`config.mk`:
```
export PLATFORM = ihp-sg13g2
export DESIGN_NAME = mem_access_sequencer
export DESIGN_NICKNAME = d
export VERILOG_FILES = /design/src/rtl/mem_access_sequencer.sv
export SDC_FILE = /design/constraint.sdc
export NUM_CORES = 1
export LEC_CHECK = 0
export ABC_AREA = 1
export ABC_CLOCK_PERIOD_IN_PS = 3000
export BUFFER_PORTS_ARGS = -buffer_cell sg13g2_buf_2
export CAP_MARGIN = 20
export CORE_ASPECT_RATIO = 1.5
export CORE_MARGIN = 17
export CORE_UTILIZATION = 30
export CTS_CLUSTER_SIZE = 5
export DETAILED_ROUTE_END_ITERATION = 10
export PLACE_DENSITY_LB_ADDON = 0.12
export RECOVER_POWER = 50
export REMOVE_ABC_BUFFERS = 1
export SLEW_MARGIN = 5
export SYNTH_ARGS = -nofsm -noshare
export SYNTH_HDL_FRONTEND = slang
export SYNTH_SLANG_ARGS = --single-unit
```
`constraint.sdc`:
```
create_clock -name clk_i -period 3 [get_ports clk_i]
set_input_delay 0.45 -clock clk_i [delete_from_list [all_inputs] [get_ports clk_i]]
set_output_delay 0.45 -clock clk_i [all_outputs]
set_load 0.05 [all_outputs]
```
`src/rtl/mem_access_sequencer.sv`:
```
// mem_access_sequencer: single-transaction bank sequencer feeding a 1-to-4 chip-select decoder; optional BANK_PROTECT_EN blocks bank-0 writes
module mem_access_sequencer #(
  parameter int ADDR_W      = 10,
  parameter int DATA_W      = 8,
  parameter int WAIT_CYCLES = 2
) (
  input  logic              clk_i,
  input  logic              reset_i,
  input  logic              req_i,
  input  logic              we_i,
  input  logic [ADDR_W-1:0] addr_i,
  input  logic [DATA_W-1:0] wdata_i,
  output logic              req_ready_o,
  output logic [1:0]        bank_sel_o,
  output logic              bank_en_o,
  output logic [ADDR_W-3:0] mem_addr_o,
  output logic [DATA_W-1:0] mem_wdata_o,
  output logic              mem_we_o,
  input  logic [DATA_W-1:0] mem_rdata_i,
  output logic [DATA_W-1:0] rdata_o,
  output logic              done_o,
  output logic              err_o
);
  typedef enum logic [1:0] {IDLE, SETUP, ACCESS, DONE} state_t;
  state_t            state_q;
  logic [3:0]        cnt_q;
  logic              we_q;
  logic [DATA_W-1:0] wdata_q;
  logic              req_ready_q, bank_en_q, mem_we_q, done_q, err_q;
  logic [1:0]        bank_sel_q;
  logic [ADDR_W-3:0] mem_addr_q;
  logic [DATA_W-1:0] mem_wdata_q, rdata_q;
  // Sequencer FSM; every output is a register so the decoder sees glitch-free selects
  always_ff @(posedge clk_i) begin
    if (reset_i) begin
      state_q     <= IDLE;
      cnt_q       <= '0;
      we_q        <= 1'b0;
      wdata_q     <= '0;
      req_ready_q <= 1'b1;
      bank_en_q   <= 1'b0;
      mem_we_q    <= 1'b0;
      done_q      <= 1'b0;
      err_q       <= 1'b0;
      bank_sel_q  <= '0;
      mem_addr_q  <= '0;
      mem_wdata_q <= '0;
      rdata_q     <= '0;
    end else begin
      done_q <= 1'b0;
      err_q  <= 1'b0;
      case (state_q)
        IDLE: if (req_i) begin
          we_q        <= we_i;
          wdata_q     <= wdata_i;
          req_ready_q <= 1'b0;
`ifdef BANK_PROTECT_EN
          if (we_i && addr_i[ADDR_W-1 -: 2] == 2'd0) begin
            state_q <= DONE;
            done_q  <= 1'b1;
            err_q   <= 1'b1;
          end else
`endif
          begin
            state_q    <= SETUP;
            bank_sel_q <= addr_i[ADDR_W-1 -: 2];
            mem_addr_q <= addr_i[ADDR_W-3:0];
            bank_en_q  <= 1'b1;
            cnt_q      <= 4'(WAIT_CYCLES);
          end
        end
        SETUP: begin
          state_q     <= ACCESS;
          mem_we_q    <= we_q;
          mem_wdata_q <= wdata_q;
        end
        ACCESS: if (cnt_q == 4'd0) begin
          if (!we_q) rdata_q <= mem_rdata_i;
          state_q   <= DONE;
          done_q    <= 1'b1;
          bank_en_q <= 1'b0;
          mem_we_q  <= 1'b0;
        end else begin
          cnt_q <= cnt_q - 4'd1;
        end
        DONE: begin
          state_q     <= IDLE;
          req_ready_q <= 1'b1;
        end
        default: state_q <= IDLE;
      endcase
    end
  end
  assign req_ready_o = req_ready_q;
  assign bank_sel_o  = bank_sel_q;
  assign bank_en_o   = bank_en_q;
  assign mem_addr_o  = mem_addr_q;
  assign mem_wdata_o = mem_wdata_q;
  assign mem_we_o    = mem_we_q;
  assign rdata_o     = rdata_q;
  assign done_o      = done_q;
  assign err_o       = err_q;
endmodule

```
# Word level (Yosys, flattened, before mapping)

Index checks and enable logic that the tools add are counted.

Reduce and logical (&&, ||, !) cells: 13
Add/sub/neg operators: 1
Equality and inequality tests: 6
Bitwise logic cells: 2
Mux-type cells: 13

Operator list:

| cell                                                                | count |
|---|---|
| 3-bit AND reduction                                                 | 3 |
| 4-bit 2-to-1 mux                                                    | 2 |
| 2-bit case mux with 4 select lines                                  | 1 |
| 4-bit case mux with 2 select lines                                  | 1 |
| 2-bit AND reduction                                                 | 4 |
| 2-bit inequality test (second input constant)                       | 3 |
| 1-bit case mux with 2 select lines                                  | 3 |
| 2-bit nonzero test                                                  | 3 |
| 2-bit == test (second input constant)                               | 2 |
| 4-bit logical NOT                                                   | 1 |
| 1-bit 2-to-1 mux                                                    | 4 |
| 2-bit 2-to-1 mux                                                    | 2 |
| 4-bit by 1-bit subtractor with 4-bit output (second input constant) | 1 |
| 2-bit by 1-bit == test with 1-bit output (second input constant)    | 1 |
| 2-bit logical NOT                                                   | 1 |
| 1-bit inverter                                                      | 2 |
| 2-bit OR reduction                                                  | 1 |

Output and inout port bits: 31
Logic and storage cells: 47
Input port bits: 30
Register bits: 45

# Depth between registers and ports, before layout

Gate-level depths: netlist (run 1).

Depth after elaboration: 3
Mapped depth: 7
Depth with buffers taken out: 7

# Worst setup path after synthesis (run 1)

No wires, ideal clock.

Path type: input -> register
Start point: input port reset_i
End point: register mem_wdata_q[7] (netlist: mem_wdata_o[7])
Library setup time: 0.124 ns
Required time: 2.876 ns
Stages: 6
Path slack: 1.858 ns
Buffers on the path: 3
Data arrival time: 1.018 ns
Path through: buf_1 > inv_1 > buf_2 > buf_1 > o21ai_1 > a21oi_1

RTL lines:

| what                 | RTL line | text |
|---|---|---|
| start, declared      | 8        | `input logic reset_i,` |
| end signal, assigned | 75       | `mem_wdata_q <= wdata_q;` |
| end, declared        | 32       | `logic [DATA_W-1:0] mem_wdata_q, rdata_q;` |

# Worst setup path in the final report (run 1)

Start point: register cnt_q[0]
End point: register rdata_q[0] (netlist: rdata_o[0])

Word-level cells in the longest chain between the ends: 2

RTL lines:

| what                          | RTL line | text |
|---|---|---|
| start, declared               | 26       | `logic [3:0] cnt_q;` |
| start signal, assigned        | 69       | `cnt_q <= 4'(WAIT_CYCLES);` |
| start signal, assigned        | 84       | `cnt_q <= cnt_q - 4'd1;` |
| 4-bit logical NOT             | 77       | `ACCESS: if (cnt_q == 4'd0) begin` |
| 3-bit AND reduction (no line) | -        |  |
| end signal, assigned          | 78       | `if (!we_q) rdata_q <= mem_rdata_i;` |
| end, declared                 | 32       |  |

Every way passes these cells.
A chain may end at the register's enable or synchronous reset.

==> results of run 1 <==
## area by class of cell
type,instances,area [sq um]
multi-input combinational,124,1081
sequential,45,2205
clock buffer,9,130.6
fill,782,6820
timing repair buffer,75,624.2
tie,46,333.8
clock inverter,3,16.33
inverter,36,201.4
## cells in the final DEF, fill, tap and decap left out, drive strengths merged
cell | synthesis | routed
buf | 12 | 84
dfrbpq | 45 | 45
tiehi | 1 | 45
inv | 36 | 39
a21oi | 35 | 35
o21ai | 28 | 28
nor2 | 22 | 22
nand2 | 21 | 21
nand3 | 15 | 15
nand4 | 1 | 1
nor3 | 1 | 1
nor2b | 1 | 1
tielo | 1 | 1
## registers in the layout, indices dropped and copies added (netlist names), 2 cells and up
register	count
bank_sel_o	2
wdata_q	8
rdata_o	8
cnt_q	4
mem_addr_o	8
state_q	2
mem_wdata_o	8
## stage by stage
stage / area (sq um) / setup WS [ns] / utilization [%] / total power (uW)
final: 4592 / 1.790 / 40.24 / 1360
after CTS: 4630 / 1.872 / 40.57 / 1382
after global placement: 4483 / 1.708 / 39.28 / 1130
after global routing: 4592 / 1.616 / 40.24 / 1420
after floorplan: 3832 / 1.519 / - / 1054
after detailed placement: 4483 / 1.689 / 39.28 / 1131
## power by group through the flow
| stage | Sequential [uW] | Combinational (uW) | Clock (uW) |
|---|---|---|---|
| finish | 901 | 210 | 249 |
| global route | 905 | 233 | 283 |
| CTS | 902 | 219 | 262 |
| detailed placement | 913 | 218 | 0 |
| global placement | 912 | 218 | 0 |
| floorplan | 975 | 78.9 | 0 |
## metal layers
| metal | part of all wire, % | track usage, % |
|---|---|---|
| Metal2 | 60 | 13.14 |
| Metal3 | 40 | 6.765 |
| Metal4 | 0.059 | 0 |
| Metal5 | 0 | 0 |
## worst paths after layout
path	start	slack (ns)	end	depth (start not counted)
max reg2reg	cnt_q[0]$_SDFFE_PP0P_	1.79	rdata_o[0]$_SDFFE_PP0P_	7
min reg2reg	mem_addr_o[1]$_SDFFE_PP0P_	0.29	mem_addr_o[1]$_SDFFE_PP0P_	2
max	cnt_q[0]$_SDFFE_PP0P_	1.79	rdata_o[0]$_SDFFE_PP0P_	7
min	mem_addr_o[1]$_SDFFE_PP0P_	0.29	mem_addr_o[1]$_SDFFE_PP0P_	2
## cell families (layout without fill, tap and decap cells)
| kind of cell | after synthesis | in the layout | synth area share, % |
|---|---|---|---|
| other | 2 | 46 | 0.4030 |
| flip-flops | 45 | 45 | 61.21 |
| AND/OR/NAND/NOR | 61 | 61 | 14.46 |
| AO/OA/AOI/OAI | 63 | 63 | 15.87 |
| buffers and inverters | 48 | 123 | 8.060 |
## critical path: cells and delay by family, from the launching register on
kind	cells	cell delay, ns
buffers and inverters	1	0.21
flip-flops	1	0.20
AND/OR/NAND/NOR	6	0.69
==> qor.yml, run 1 <==
synthesis.instances: 219
critical-path-max-stage-delay_ns: 0.21
critical-path-slowest-cell: "buf_1"
die_area_sq_um: 20770
synth_top_cells_by_count: "45 x dfrbpq_1, 35 x a21oi_1, 35 x inv_1"
numClockSinks: 45
crit_path_cell_trace: "nor2_1 > nand3_1 > nor2_1 > buf_1 > nand3_1 > nand2_1 > nor2_2"
slew-limit-headroom_pct: 90.58
power_frac_seq_pct: 66.2
p_sw_share_pct: 22.37
kind_of_end_point_of_the_critical_path: "flop"
antenna_cells: 0
yosysSeqAreaShare_pct: 61.21
grt_pass1_wl_microns: 10600
num-nets-final: 367
port_buffer_count: 59
final_layout_size_suffix_gt1_share_pct: 18.64
fp.dieH_microns: 168.2
vdd.ir_drop.worst_mv: 1.695
netlist.top_cell.by_area: "dfrbpq_1"
grt_antenna_before_repair: 0
finalHoldViolCount: 0
post_drt_wl_per_cell_microns: 19.91
path_class: "reg -> reg"
post-route-drc-count: 0
numPlacedInstances: 326
clk-insertion-delay-late_ns: 0.24
nWellTaps: 0
comb_power_share_pct: 15.4
pwr_density_cell_nw_per_um2: 296.1
track_usage_pct: 4.765
tns_ns: 0
final_max_slew_viol_count: 0
power_leakage_uw: 0.4309
status: "completed"
drtPass1Iterations: 4
clock_tree.buffer_depth: 2
netSwitchingPower_uw: 304.2
critPathArrivalTime_ns: 1.33
synth.avg_cell_area_sq_um: 16.45
maxClockFrequency_mhz: 826.7
flops_latches_synth: 45
critPathMaxFanout: 8
hold_path_class: "reg -> reg"
clk_pin_slew_ns: 0.05
post_layout_minimum_cycle_time_ns: 1.210
dr_total_vias: 1601
final_min_period_over_clock_period_pct: 40.32
synthTopCellsByArea: "dfrbpq_1 61%, a21oi_1 8.8%, o21ai_1 7.1%"
clock_tree.root_cell: "buf_4"
metal4_length_microns: 4
wl_on_metal2_microns: 4008
pins_over_their_fanout_limit: 0
routabilityCongestion: 0.4963
tritoncts_clock_tree: "built"
yosysMostFrequentCell: "dfrbpq_1"
yosysUniqueCellTypes: 16
cts_repair_resize_count: 0
layout.cells.non_filler: 338
synth-main-ff-cell: "dfrbpq_1"
num_rows: 34
setup.worst_path.start_class: "flop"
tightestPinTransition_ns: 0.2361
dr.first_iter.drc_count: 62
report.final.setup_viol: 0
postRouteAntennaNets: 0
num_cts_buffers: 9
post_cts.repair.setup_buffers: 0
clock_power_share_pct: 18.3
finalHoldWorstSlack_ns: 0.2858
synth_largest_type_area_fraction_pct: 61.21
h-tree-depth: 3
drv.max_cap_violation_count: 0
initial_core_util_pct: 31.56
grt_pass1_vias: 1697
fin_worst_skew_ns: 0.003045
viasPerCell: 4.737
metal3_length_microns: 2717
grt_start_max_net_pins: 9
placed_wire_length_estimate_after_detailed_placement_microns: 5319
cellInternalPower_uw: 1055
area_growth_pct: 27.51
grt_setup_unrepaired: "false"
worst-endpoint-required_ns: 3.12
yosysWarnings: 1
die_width_microns: 123.5
cts.hold.buffers_added: 0
grt.overflow.total: 0
core_box_area_sq_um: 11410
drt_wl_total_microns: 6730
syn_area_sq_um: 3602
top_level_ports: 61
Note: power is estimated with default switching activity, not from simulation.
==> inputs of run 2 (changes only) <==
--- a/config.mk
+++ b/config.mk
@@ -5,8 +5,8 @@
 export SDC_FILE = /design/constraint.sdc
 export NUM_CORES = 1
 export LEC_CHECK = 0
-export ABC_AREA = 1
-export ABC_CLOCK_PERIOD_IN_PS = 3000
+export ABC_AREA = 0
+export ABC_CLOCK_PERIOD_IN_PS = 1100
 export BUFFER_PORTS_ARGS = -buffer_cell sg13g2_buf_2
 export CAP_MARGIN = 20
 export CORE_ASPECT_RATIO = 1.5
==> constraint.sdc (replaced) <==
create_clock -name clk_i -period 1.1 [get_ports clk_i]
set_input_delay 0.165 -clock clk_i [delete_from_list [all_inputs] [get_ports clk_i]]
set_output_delay 0.165 -clock clk_i [all_outputs]
set_load 0.05 [all_outputs]
==> qor.yml, run 2 <==
cell_depth_of_the_worst_min_delay_path: 3  # was 2
area_growth_pct: 25.37  # was 27.51%
mostFrequentLayoutCell: "buf_1"
worstReg2RegStart: "state_q[1]$_SDFFE_PP0P_"  # was cnt_q[0]$_SDFFE_PP0P_
netlist.top_cell.by_area: "dfrbpq_1"  # unchanged
pwr_density_cell_nw_per_um2: 721.5  # was 296.1 nW/um^2
grt_antenna_before_repair: 0  # unchanged
post_drt_wl_per_cell_microns: 22.41  # was 19.91 microns
synth_top_cells_by_count: "45 x dfrbpq_1, 32 x a21oi_1, 24 x o21ai_1"  # was 45 x dfrbpq_1, 35 x a21oi_1, 35 x inv_1
top_level_ports: 61  # unchanged
final_min_period_over_clock_period_pct: 87.75  # was 40.32%
die_area_sq_um: 21840  # was 20,770 sq um
numClockSinks: 45  # unchanged
clock_tree.root_cell: "buf_4"  # unchanged
power_leakage_uw: 0.4918  # was 0.4309 uW
grt.overflow.total: 0  # unchanged
port_buffer_count: 59  # unchanged
drt_wl_total_microns: 7642  # was 6730 microns
dr_total_vias: 1690  # was 1,601
worst-endpoint-required_ns: 1.22  # was 3.12 ns
dr.first_iter.drc_count: 75  # was 62
final_layout_size_suffix_gt1_share_pct: 13.49  # was 18.64%
grt_pass1_wl_microns: 11920  # was 10,600 microns
synth_largest_type_area_fraction_pct: 57.28  # was 61.21%
power_frac_seq_pct: 67.9  # was 66.2%
netSwitchingPower_uw: 693.8  # was 304.2 uW
syn_area_sq_um: 3848  # was 3602 sq um
numPlacedInstances: 329  # was 326
clock_tree.buffer_depth: 2  # unchanged
h-tree-depth: 3  # unchanged
drtPass1Iterations: 4  # unchanged
num-nets-final: 370  # was 367
postRouteAntennaNets: 0  # unchanged
core_box_area_sq_um: 12540  # was 11,410 sq um
min-delay-start: "wdata_i[7]"  # was mem_addr_o[1]$_SDFFE_PP0P_
clk_pin_slew_ns: 0.04  # was 0.05 ns
yosysWarnings: 1  # unchanged
comb_power_share_pct: 12.7  # was 15.4%
flop_to_flop_setup_slack_ns: 0.13  # was 1.79 ns
critPathArrivalTime_ns: 1.08  # was 1.33 ns
clock_power_share_pct: 19.4  # was 18.3%
kind_of_end_point_of_the_critical_path: "flop"  # unchanged
cellInternalPower_uw: 2786  # was 1055 uW
grt_use_metal4_pct: 0  # unchanged
track_usage_pct: 5.181  # was 4.765%
slew-limit-headroom_pct: 90.98  # was 90.58%
critical-path-slowest-cell: "dfrbpq_1"  # was buf_1
tritoncts_clock_tree: "built"  # unchanged
viasPerCell: 4.956  # was 4.737
die_width_microns: 126.5  # was 123.5 microns
final_util_pct: 38.47  # was 40.24%
path_class: "reg -> reg"  # unchanged
flops_latches_synth: 45  # unchanged
maxClockFrequency_mhz: 1036  # was 826.7 MHz
yosysSeqAreaShare_pct: 57.28  # was 61.21%
nWellTaps: 0  # unchanged
setup.worst_path.start_class: "flop"  # unchanged
metal4_length_microns: 39  # was 4 microns
post_layout_minimum_cycle_time_ns: 0.9652  # was 1.210 ns
grt_setup_unrepaired: "false"  # unchanged
post_cts.repair.setup_buffers: 0  # unchanged
vdd.ir_drop.worst_mv: 4.937  # was 1.695 mV
fp.dieH_microns: 172.7  # was 168.2 microns
metal3_length_microns: 3033  # was 2717 microns
yosysMostFrequentCell: "dfrbpq_1"  # unchanged
p_sw_share_pct: 19.93  # was 22.37%
grt.metal3_usage_pct: 7.225  # was 6.765%
layout.cells.most_common_list: "55 x buf_1, 45 x dfrbpq_1, 45 x tiehi"  # was 45 x dfrbpq_1, 45 x tiehi, 44 x buf_2
grt_metal2_use_pct: 14.41  # was 13.14%
grt_start_max_net_pins: 9  # unchanged
r2r_cells: 4  # was 7
pins_over_their_fanout_limit: 0  # unchanged
clk-insertion-delay-late_ns: 0.24  # about the same
hold_path_class: "in -> reg"  # was reg -> reg
fin_worst_skew_ns: 0.005891  # was 0.003045 ns
cts.hold.buffers_added: 0  # unchanged
critical-path-max-stage-delay_ns: 0.26  # was 0.21 ns
tightestPinTransition_ns: 0.2261  # was 0.2361 ns
min_to: "wdata_q[7]$_SDFFE_PP0P_"  # was mem_addr_o[1]$_SDFFE_PP0P_
status: "completed"  # unchanged
grt_pass1_vias: 1854  # was 1,697
crit_path_cell_trace: "buf_1 > nor2b_1 > and4_1 > a21o_1"  # was nor2_1 > nand3_1 > nor2_1 > buf_1 > nand3_1 > nand2_1 > nor2_2
num_rows: 36  # was 34
synthTopCellsByArea: "dfrbpq_1 57%, a21oi_1 7.5%, o21ai_1 5.7%"  # was dfrbpq_1 61%, a21oi_1 8.8%, o21ai_1 7.1%
antenna_cells: 0  # unchanged
drv.max_cap_violation_count: 0  # unchanged
critPathMaxFanout: 7  # was 8
grt_most_used_layer: "Metal2"  # unchanged
yosysUniqueCellTypes: 28  # was 16
num_cts_buffers: 9  # unchanged
synth.avg_cell_area_sq_um: 17.90  # was 16.45 sq um
report.final.setup_viol: 0  # unchanged
wl_on_metal2_microns: 4569  # was 4008 microns
post-route-drc-count: 0  # unchanged
layout.cells.non_filler: 341  # was 338
crit_start: "state_q[1]$_SDFFE_PP0P_"  # was cnt_q[0]$_SDFFE_PP0P_
rr_endpoint: "cnt_q[2]$_SDFFE_PP0P_"  # was rdata_o[0]$_SDFFE_PP0P_
filler_cell_count: 838  # was 782
tns_ns: 0  # unchanged
placed_wire_length_estimate_after_detailed_placement_microns: 6102  # was 5319 microns
finalHoldViolCount: 0  # unchanged
initial_core_util_pct: 30.69  # was 31.56%
final_max_slew_viol_count: 0  # unchanged
synth-main-ff-cell: "dfrbpq_1"  # unchanged
routabilityCongestion: 0.4922  # was 0.4963
synthesis.instances: 215  # was 219
-- run 2: cell types whose count changed in the layout (fill, tap and decap cells not counted), sizes merged, moves of 3 or more --
cell	previous run	this run
inv	39	6
nor2b	1	22
nor2	22	4
buf	84	97
mux2	0	10
nand3	15	21
o21ai	28	24
a21oi	35	32
-- run 2: cell families after synthesis --
kind of cell	after synthesis	share of synthesized area, %
multiplexers	10	4.715
other	2	0.3772
AO/OA/AOI/OAI	59	14.14
AND/OR/NAND/NOR	78	18.01
buffers and inverters	21	5.469
flip-flops	45	57.28
-- run 2: cell type report --
cell class              instances  area [sq um]  share of cell area [%]
inverters                       3         16.33                  0.3385
clock inverters                 3         16.33                  0.3385
multi-input cells             147          1424                   29.52
flip-flops and latches         45          2205                   45.69
clock buffers                   9         130.6                   2.708
tie cells                      46         333.8                   6.920
repair buffers                 88         698.5                   14.48
-- run 2: how the worst max path moves through the flow --
stage                                       endpoint  slack (ns)  depth (start not counted)
after detailed placement  mem_addr_o[0]$_SDFFE_PP0P_        0.11                          4
after global routing      mem_addr_o[0]$_SDFFE_PP0P_        0.06                          4
final                          cnt_q[2]$_SDFFE_PP0P_        0.13                          4
after CTS                 mem_addr_o[0]$_SDFFE_PP0P_        0.09                          4
after global placement    bank_sel_o[1]$_SDFFE_PP0P_        0.14                          4
after floorplan              rdata_o[0]$_SDFFE_PP0P_       -0.15                          2
-- run 2: per-layer routing --
layer   vias to the layer above  part of all wire [%]
Metal4                        0                  0.51
Metal1                      981                     -
Metal3                       14                    40
Metal2                      695                    60
Metal5                        -                     0
-- run 2: worst max-delay path, delay by kind of cell, from the launching register on --
family | cells | cell delay [ns]
AND/OR/NAND/NOR | 2 | 0.35
flip-flops | 1 | 0.26
buffers and inverters | 1 | 0.17
AO/OA/AOI/OAI | 1 | 0.07
-- run 2: power groups by stage --
| stage | Clock, uW | Combinational, uW | Sequential, uW |
|---|---|---|---|
| floorplan | 0 | 171 | 2490 |
| global placement | 0 | 459 | 2390 |
| detailed placement | 0 | 458 | 2390 |
| CTS | 709 | 460 | 2360 |
| global route | 778 | 491 | 2370 |
| finish | 674 | 444 | 2360 |
-- run 2: timing repair --
item	4_1_cts	5_1_grt
resized for setup	0	1
setup endpoints to repair	0	3
hold endpoints to repair	0	0
-- run 2: through the flow --
step | area [sq um] | power [uW] | hold slack (ns) | worst slack, ns
floorplan | 3974 | 2661 | 0.2177 | -0.1507
global placement | 4728 | 2853 | 0.2793 | 0.1366
detailed placement | 4728 | 2852 | 0.2835 | 0.1124
CTS | 4875 | 3532 | 0.09457 | 0.09380
global route | 4824 | 3638 | 0.07635 | 0.05745
finish | 4824 | 3481 | 0.1100 | 0.1348
